<file path="src/rtl/mmio_pkg.sv">
// Shared definitions for the MMIO interconnect: FSM encoding, error read data
// and the width of the region index carved out of the CPU address.
package mmio_pkg;

   typedef enum logic [1:0] {
      ST_IDLE   = 2'd0,
      ST_ACTIVE = 2'd1,
      ST_RESP   = 2'd2
   } mmio_state_e;

   localparam logic [31:0] DEFAULT_RDATA_C = 32'hffff_ffff;

   // Region index occupies addr[31:region_bits].
   function automatic int region_idx_width(input int region_bits);
      return 32 - region_bits;
   endfunction

endpackage

</file>
<file path="src/rtl/mmio_timer.sv">
// Wait-state counter: synchronous clear, saturating increment and a
// terminal-count flag raised when the count reaches TIMEOUT-1.
module mmio_timer #(
   parameter int TIMEOUT = 15,
   localparam int W = $clog2(TIMEOUT + 1)
) (
   input  logic         clk,
   input  logic         rst_n,
   input  logic         clr,
   input  logic         inc,
   output logic [W-1:0] count,
   output logic         tc
);

   always_ff @(posedge clk) begin
      if (!rst_n || clr) begin
         count <= '0;
      end else if (inc && (count != W'(TIMEOUT))) begin
         count <= count + 1'b1;
      end
   end

   assign tc = (count == W'(TIMEOUT - 1));

endmodule

</file>
<file path="src/rtl/mmio_interconnect.sv">
// Registered request/response interconnect from the CPU data port to
// N_SLAVES peripherals, with timeout, unmapped-region error and fault capture.
module mmio_interconnect
   import mmio_pkg::*;
#(
   parameter int          N_SLAVES      = 4,
   parameter int          REGION_BITS   = 10,
   parameter int          TIMEOUT       = 15,
   parameter logic [31:0] DEFAULT_RDATA = DEFAULT_RDATA_C
) (
   input  logic                     clk,
   input  logic                     rst_n,
   input  logic [3:0]               cpu_writeb,
   input  logic                     cpu_read,
   input  logic [31:0]              cpu_addr,
   input  logic [31:0]              cpu_wdata,
   output logic [31:0]              cpu_rdata,
   output logic                     cpu_ready,
   output logic                     cpu_err,
   output logic [4*N_SLAVES-1:0]    s_writeb,
   output logic [N_SLAVES-1:0]      s_read,
   output logic [REGION_BITS-3:0]   s_addr,
   output logic [31:0]              s_wdata,
   input  logic [32*N_SLAVES-1:0]   s_rdata,
   input  logic [N_SLAVES-1:0]      s_ready,
   output logic [31:0]              fault_addr,
   output logic                     fault_valid,
   output logic [7:0]               fault_count,
   input  logic                     fault_clr,
   output mmio_state_e              fsm_state
);

   localparam int IDX_W = region_idx_width(REGION_BITS);
   localparam int SEL_W = (N_SLAVES > 1) ? $clog2(N_SLAVES) : 1;
   localparam int TMR_W = $clog2(TIMEOUT + 1);

   mmio_state_e state_q, state_d;
   logic [SEL_W-1:0] sel_q;
   logic             err_q;

   logic             req, is_write, mapped;
   logic [IDX_W-1:0] req_idx;
   logic             sel_ready;
   logic [31:0]      sel_rdata;
   logic             timer_clr, timer_inc, timer_tc;
   logic [TMR_W-1:0] timer_cnt_unused;
   logic             fault_hit, rdata_load;
   logic             addr_lsb_unused;

   assign req      = cpu_read | (|cpu_writeb);
   assign is_write = |cpu_writeb;
   assign req_idx  = cpu_addr[31:REGION_BITS];
   assign mapped   = (req_idx < IDX_W'(N_SLAVES));

   assign sel_ready = s_ready[sel_q];
   assign sel_rdata = s_rdata[32*sel_q +: 32];

   assign addr_lsb_unused = ^cpu_addr[1:0];

   // Valid/ready contract: the CPU asserts a request (cpu_read or any
   // cpu_writeb bit) and holds address, data and enables stable until the
   // single-cycle cpu_ready pulse; slaves see a strobe for as long as the
   // transaction is ACTIVE and complete it by raising their own s_ready.

   // The timer only runs while waiting on a slave; any other state parks it at 0.
   assign timer_clr = (state_q != ST_ACTIVE);

   mmio_timer #(
      .TIMEOUT (TIMEOUT)
   ) u_timer (
      .clk   (clk),
      .rst_n (rst_n),
      .clr   (timer_clr),
      .inc   (timer_inc),
      .count (timer_cnt_unused),
      .tc    (timer_tc)
   );

   always_comb begin
      state_d    = state_q;
      timer_inc  = 1'b0;
      fault_hit  = 1'b0;
      rdata_load = 1'b0;
      unique case (state_q)
         ST_IDLE: begin
            if (req) begin
               if (mapped) begin
                  state_d = ST_ACTIVE;
               end else begin
                  state_d   = ST_RESP;
                  fault_hit = 1'b1;
               end
            end
         end
         ST_ACTIVE: begin
            if (sel_ready) begin
               state_d    = ST_RESP;
               rdata_load = 1'b1;
            end else if (timer_tc) begin
               state_d   = ST_RESP;
               fault_hit = 1'b1;
            end else begin
               timer_inc = 1'b1;
            end
         end
         ST_RESP: begin
            state_d = ST_IDLE;
         end
         default: begin
            state_d = ST_IDLE;
         end
      endcase
   end

   always_ff @(posedge clk) begin
      if (!rst_n) begin
         state_q     <= ST_IDLE;
         sel_q       <= '0;
         err_q       <= 1'b0;
         cpu_rdata   <= '0;
         fault_addr  <= '0;
         fault_valid <= 1'b0;
         fault_count <= '0;
      end else begin
         state_q <= state_d;
         if ((state_q == ST_IDLE) && req && mapped) begin
            sel_q <= req_idx[SEL_W-1:0];
         end
         if (fault_hit || rdata_load) begin
            err_q <= fault_hit;
         end
         if (rdata_load) begin
            cpu_rdata <= sel_rdata;
         end else if (fault_hit) begin
            cpu_rdata <= DEFAULT_RDATA;
         end
         // A new fault takes priority over a coincident clear.
         if (fault_hit) begin
            fault_addr  <= cpu_addr;
            fault_valid <= 1'b1;
            if (fault_clr) begin
               fault_count <= 8'd1;
            end else if (fault_count != 8'hff) begin
               fault_count <= fault_count + 8'd1;
            end
         end else if (fault_clr) begin
            fault_valid <= 1'b0;
            fault_count <= '0;
         end
      end
   end

   // Strobes go only to the latched slave and only while ACTIVE; write wins over read.
   always_comb begin
      s_read   = '0;
      s_writeb = '0;
      s_addr   = '0;
      s_wdata  = '0;
      if (state_q == ST_ACTIVE) begin
         s_addr  = cpu_addr[REGION_BITS-1:2];
         s_wdata = cpu_wdata;
         if (is_write) begin
            s_writeb[4*sel_q +: 4] = cpu_writeb;
         end else begin
            s_read[sel_q] = cpu_read;
         end
      end
   end

   assign cpu_ready = (state_q == ST_RESP);
   assign cpu_err   = cpu_ready & err_q;
   assign fsm_state = state_q;

endmodule
</file>
<file path="config.mk">
export PLATFORM = ihp-sg13g2
export DESIGN_NAME = mmio_interconnect
export DESIGN_NICKNAME = d
export VERILOG_FILES = /design/src/rtl/mmio_pkg.sv /design/src/rtl/mmio_timer.sv /design/src/rtl/mmio_interconnect.sv
export SDC_FILE = /design/constraint.sdc
export NUM_CORES = 1
export LEC_CHECK = 0
export BUFFER_PORTS_ARGS = -buffer_cell sg13g2_buf_2
export CAP_MARGIN = 15
export CORE_MARGIN = 25
export CORE_UTILIZATION = 42
export CTS_CLUSTER_SIZE = 8
export DETAILED_ROUTE_END_ITERATION = 10
export PLACE_DENSITY = 0.88
export SKIP_LAST_GASP = 1
export SLEW_MARGIN = 20
export SYNTH_ARGS = -nofsm -noshare
export SYNTH_HDL_FRONTEND = slang
export SYNTH_SLANG_ARGS = --single-unit
</file>
<file path="constraint.sdc">
create_clock -name clk -period 1.2 [get_ports clk]
set_input_delay 0.12 -clock clk [delete_from_list [all_inputs] [get_ports clk]]
set_output_delay 0.12 -clock clk [all_outputs]
set_load 0.1 [all_outputs]
</file>
==> results_dict.tcl <==
set metrics [dict create \
    fillers 609 \
    routed-wl-metal3_um 18300 \
    violations "max-fanout violations, negative setup slack" \
    crit_type "flip-flop to flip-flop" \
    nNetsFinal 1272 \
    crit_top_cell "buf_1" \
    p_total_mw 8.62 \
    combPwrFrac_pct 18.8 \
    postCtsHoldBufs 0 \
    setup_viol 131 \
    root_buffer "buf_8" \
    syn_area_mm2 0.00915 \
    drtPass1Iterations 5 \
    ys_ff_latch 82 \
    internal_power_mw 6.45 \
    layout.cells.non_filler 1080 \
    taps 0 \
    grt_pass1_wl_um 55100 \
    via_count 6737 \
    routedWlPerCell_um 39.7 \
    cp-start-kind "flip-flop" \
    p_leak_nw 463 \
    tritoncts "done" \
    route.detailed.drc 0 \
    die_width_um 198 \
    fmax_mhz 749 \
    path_max_fanout 7 \
    clk_latency_ns 0.30 \
    wl_metal4_um 3020 \
    dp.cells 1020 \
    core-area_mm2 0.0211 \
    top_layer_used "Metal5" \
    drt_iter0_markers 657 \
    synthCells 533 \
    ys_types 30 \
    wirelength_um 42900 \
    synth_warnings 1 \
    netlist.area_leader.share_pct 43.9 \
    gr-total-overflow 0 \
    diodes 0 \
    grt_start_max_net_pins 17 \
    area_growth_pct 96.6 \
    grt_use_total_pct 13.0 \
    port_buffers 340 \
    switching_power_mw 2.17 \
    grt_pass1_vias 6432 \
    finClkSkew_ns 0.00892 \
    ant_nets 0 \
    p_clk_share_pct 35.2 \
    place_area_mm2 0.0158 \
    period_needed_ns 1.33 \
    end_kind "flip-flop" \
    whs_ns 0.0159 \
    ios 341 \
    yosys-top-cells-area "dfrbpq_1, mux4_1, a21oi_1, o21ai_1, and2_1" \
    maxSlewHeadroom_pct 88.6 \
    post-route-period-util_pct 111 \
    powerDensity_mw_per_mm2 479 \
    ir_drop_mv 7.27 \
    maxSlewViolCount 0 \
    rsz0062_at_grt "true" \
    cts_sinks 82 \
    cts_htree_levels 4 \
    cp.arrival_ns 1.48 \
    cts_buffer_depth 2 \
    final.setup.tns_ns -8.61 \
    wl_metal2_um 21500 \
    via_per_inst 6.24 \
    drive_gt1_share_pct 52.4 \
    start_util_pct 43.4 \
    status "finished with violations" \
    postLayoutSetupSlackWorst_ns -0.135 \
    tightest_slew_ns 0.285 \
    hold_class "input port to flip-flop" \
    num_rows 38 \
    critPathSlowestCell "dfrbpq_2" \
    critPathBufInv 5 \
    critPathTopFamily "buffers and inverters" \
    design_area_mm2 0.0180 \
    synth.largest_area_cell "dfrbpq_1" \
    grt_antenna_before_repair 0 \
    p_sw_share_pct 25.1 \
    die-area_mm2 0.0390 \
    clkTransAtPathRegs_ns 0.03 \
    path_cells "buf_1, nand2b_1, buf_1, nor2_2, and2_2, buf_1, nor2_2, buf_8, buf_8, o21ai_1" \
    drv_cap 0 \
    slowest_delay_ns 0.20 \
    drv_fanout 1 \
    avgSynthCellArea_um2 17.2 \
    yosysSeqAreaShare_pct 43.9 \
    finalHoldViolCount 0 \
    dp_hpwl_um 30800 \
    fp.dieH_um 198 \
    cts_buffers 17 \
    cp.required_ns 1.35 \
    seq_power_share_pct 45.9 \
    gp_congestion 0.641 \
    pre_cts_slack_ns -0.242 \
    fin_util_pct 85.2 \
]
==> cells by family after synthesis <==
logic type | Yosys count | share of synthesized area [%]
and+or+nand+nor | 200 | 19.3
AOI/OAI and AO/OA | 153 | 15.4
DFF | 82 | 43.9
buffers and inverters | 60 | 6.74
muxes | 36 | 14.3
xor gates and xnor gates | 1 | 0.159
other | 1 | 0.0793
==> synthesized netlist by cell type (all sizes together) <==
master	n
a21o	2
nor3	7
nand2b	5
mux2	3
a221oi	3
inv	9
nor2	44
tiehi	1
nor2b	4
nand2	18
nand4	2
xor2	1
mux4	33
and2	70
dfrbpq	82
nor4	9
and3	3
buf	51
and4	2
or2	1
a21oi	77
nand3	35
o21ai	71
==> state kept, by name, indices dropped and copies added, names as in the netlist <==
register,count
cpu_rdata,32
err_q,1
fsm_state,2
sel_q,2
fault_count,8
fault_addr,32
u_timer.count,4
fault_valid,1
==> per-layer routing <==
layer / vias up / GRT usage [%]
Metal5: - / 0
Metal3: 447 / 19.9
Metal4: 10 / 0.952
Metal2: 3267 / 32.5
Metal1: 3013 / -
==> cell usage in the layout (no fill, tap or decap), types with 2 or more instances in the layout <==
cell,n
a21oi_1,33
a21oi_2,44
a221oi_1,3
and2_1,11
and2_2,59
and3_1,3
and4_1,2
buf_1,71
buf_16,87
buf_2,292
buf_4,9
buf_8,44
dfrbpq_1,72
dfrbpq_2,10
inv_1,22
mux2_1,3
mux4_1,33
nand2_1,15
nand2_2,3
nand2b_1,5
nand3_1,35
nand4_1,2
nor2_1,39
nor2_2,5
nor2b_1,2
nor2b_2,2
nor3_2,6
nor4_1,6
nor4_2,3
o21ai_1,71
tiehi,82
==> area by class of cell <==
cell class              count  area [um2]  area share [%]
tie cells                  82         595            3.31
flip-flops and latches     82        4040            22.4
inverters                   9        50.8           0.283
clock inverters            14        76.2           0.424
multi-input cells         390        4940            27.5
clock buffers              17         749            4.17
repair buffers            486        7530            41.9
==> worst min-delay path, cell delays in order <==
cell and delay [ns]:
buf_2 0.06, o21ai_1 0.04, a21oi_1 0.05
==> worst paths after layout <==
kind,end,depth (start not counted),startpoint,slack (ns)
setup / recovery,fault_count[7],10,fsm_state[0],-0.13
hold / removal,fault_addr[1],3,cpu_addr[1],0.02
setup reg to reg,fault_count[7],10,fsm_state[0],-0.13
hold reg to reg,fsm_state[1],1,fsm_state[1],0.31
==> power groups by stage <==
stage                     Combinational [mW]  Clock, mW  Sequential, mW
after floorplan                        0.363          0            4.52
after global placement                  1.39          0            3.97
after detailed placement                1.43          0            3.98
after CTS                               1.46       3.03            3.95
after global routing                    1.68       3.17            3.97
final                                   1.62       3.04            3.96
==> timing repair <==
item                                    CTS  global route
endpoints found under the hold margin     0             0
pin swaps                                46            47
setup buffers                            19            14
endpoints found under the setup margin   86           136
gates resized for setup                  67            74
Note: power is estimated with default switching activity, not from simulation.
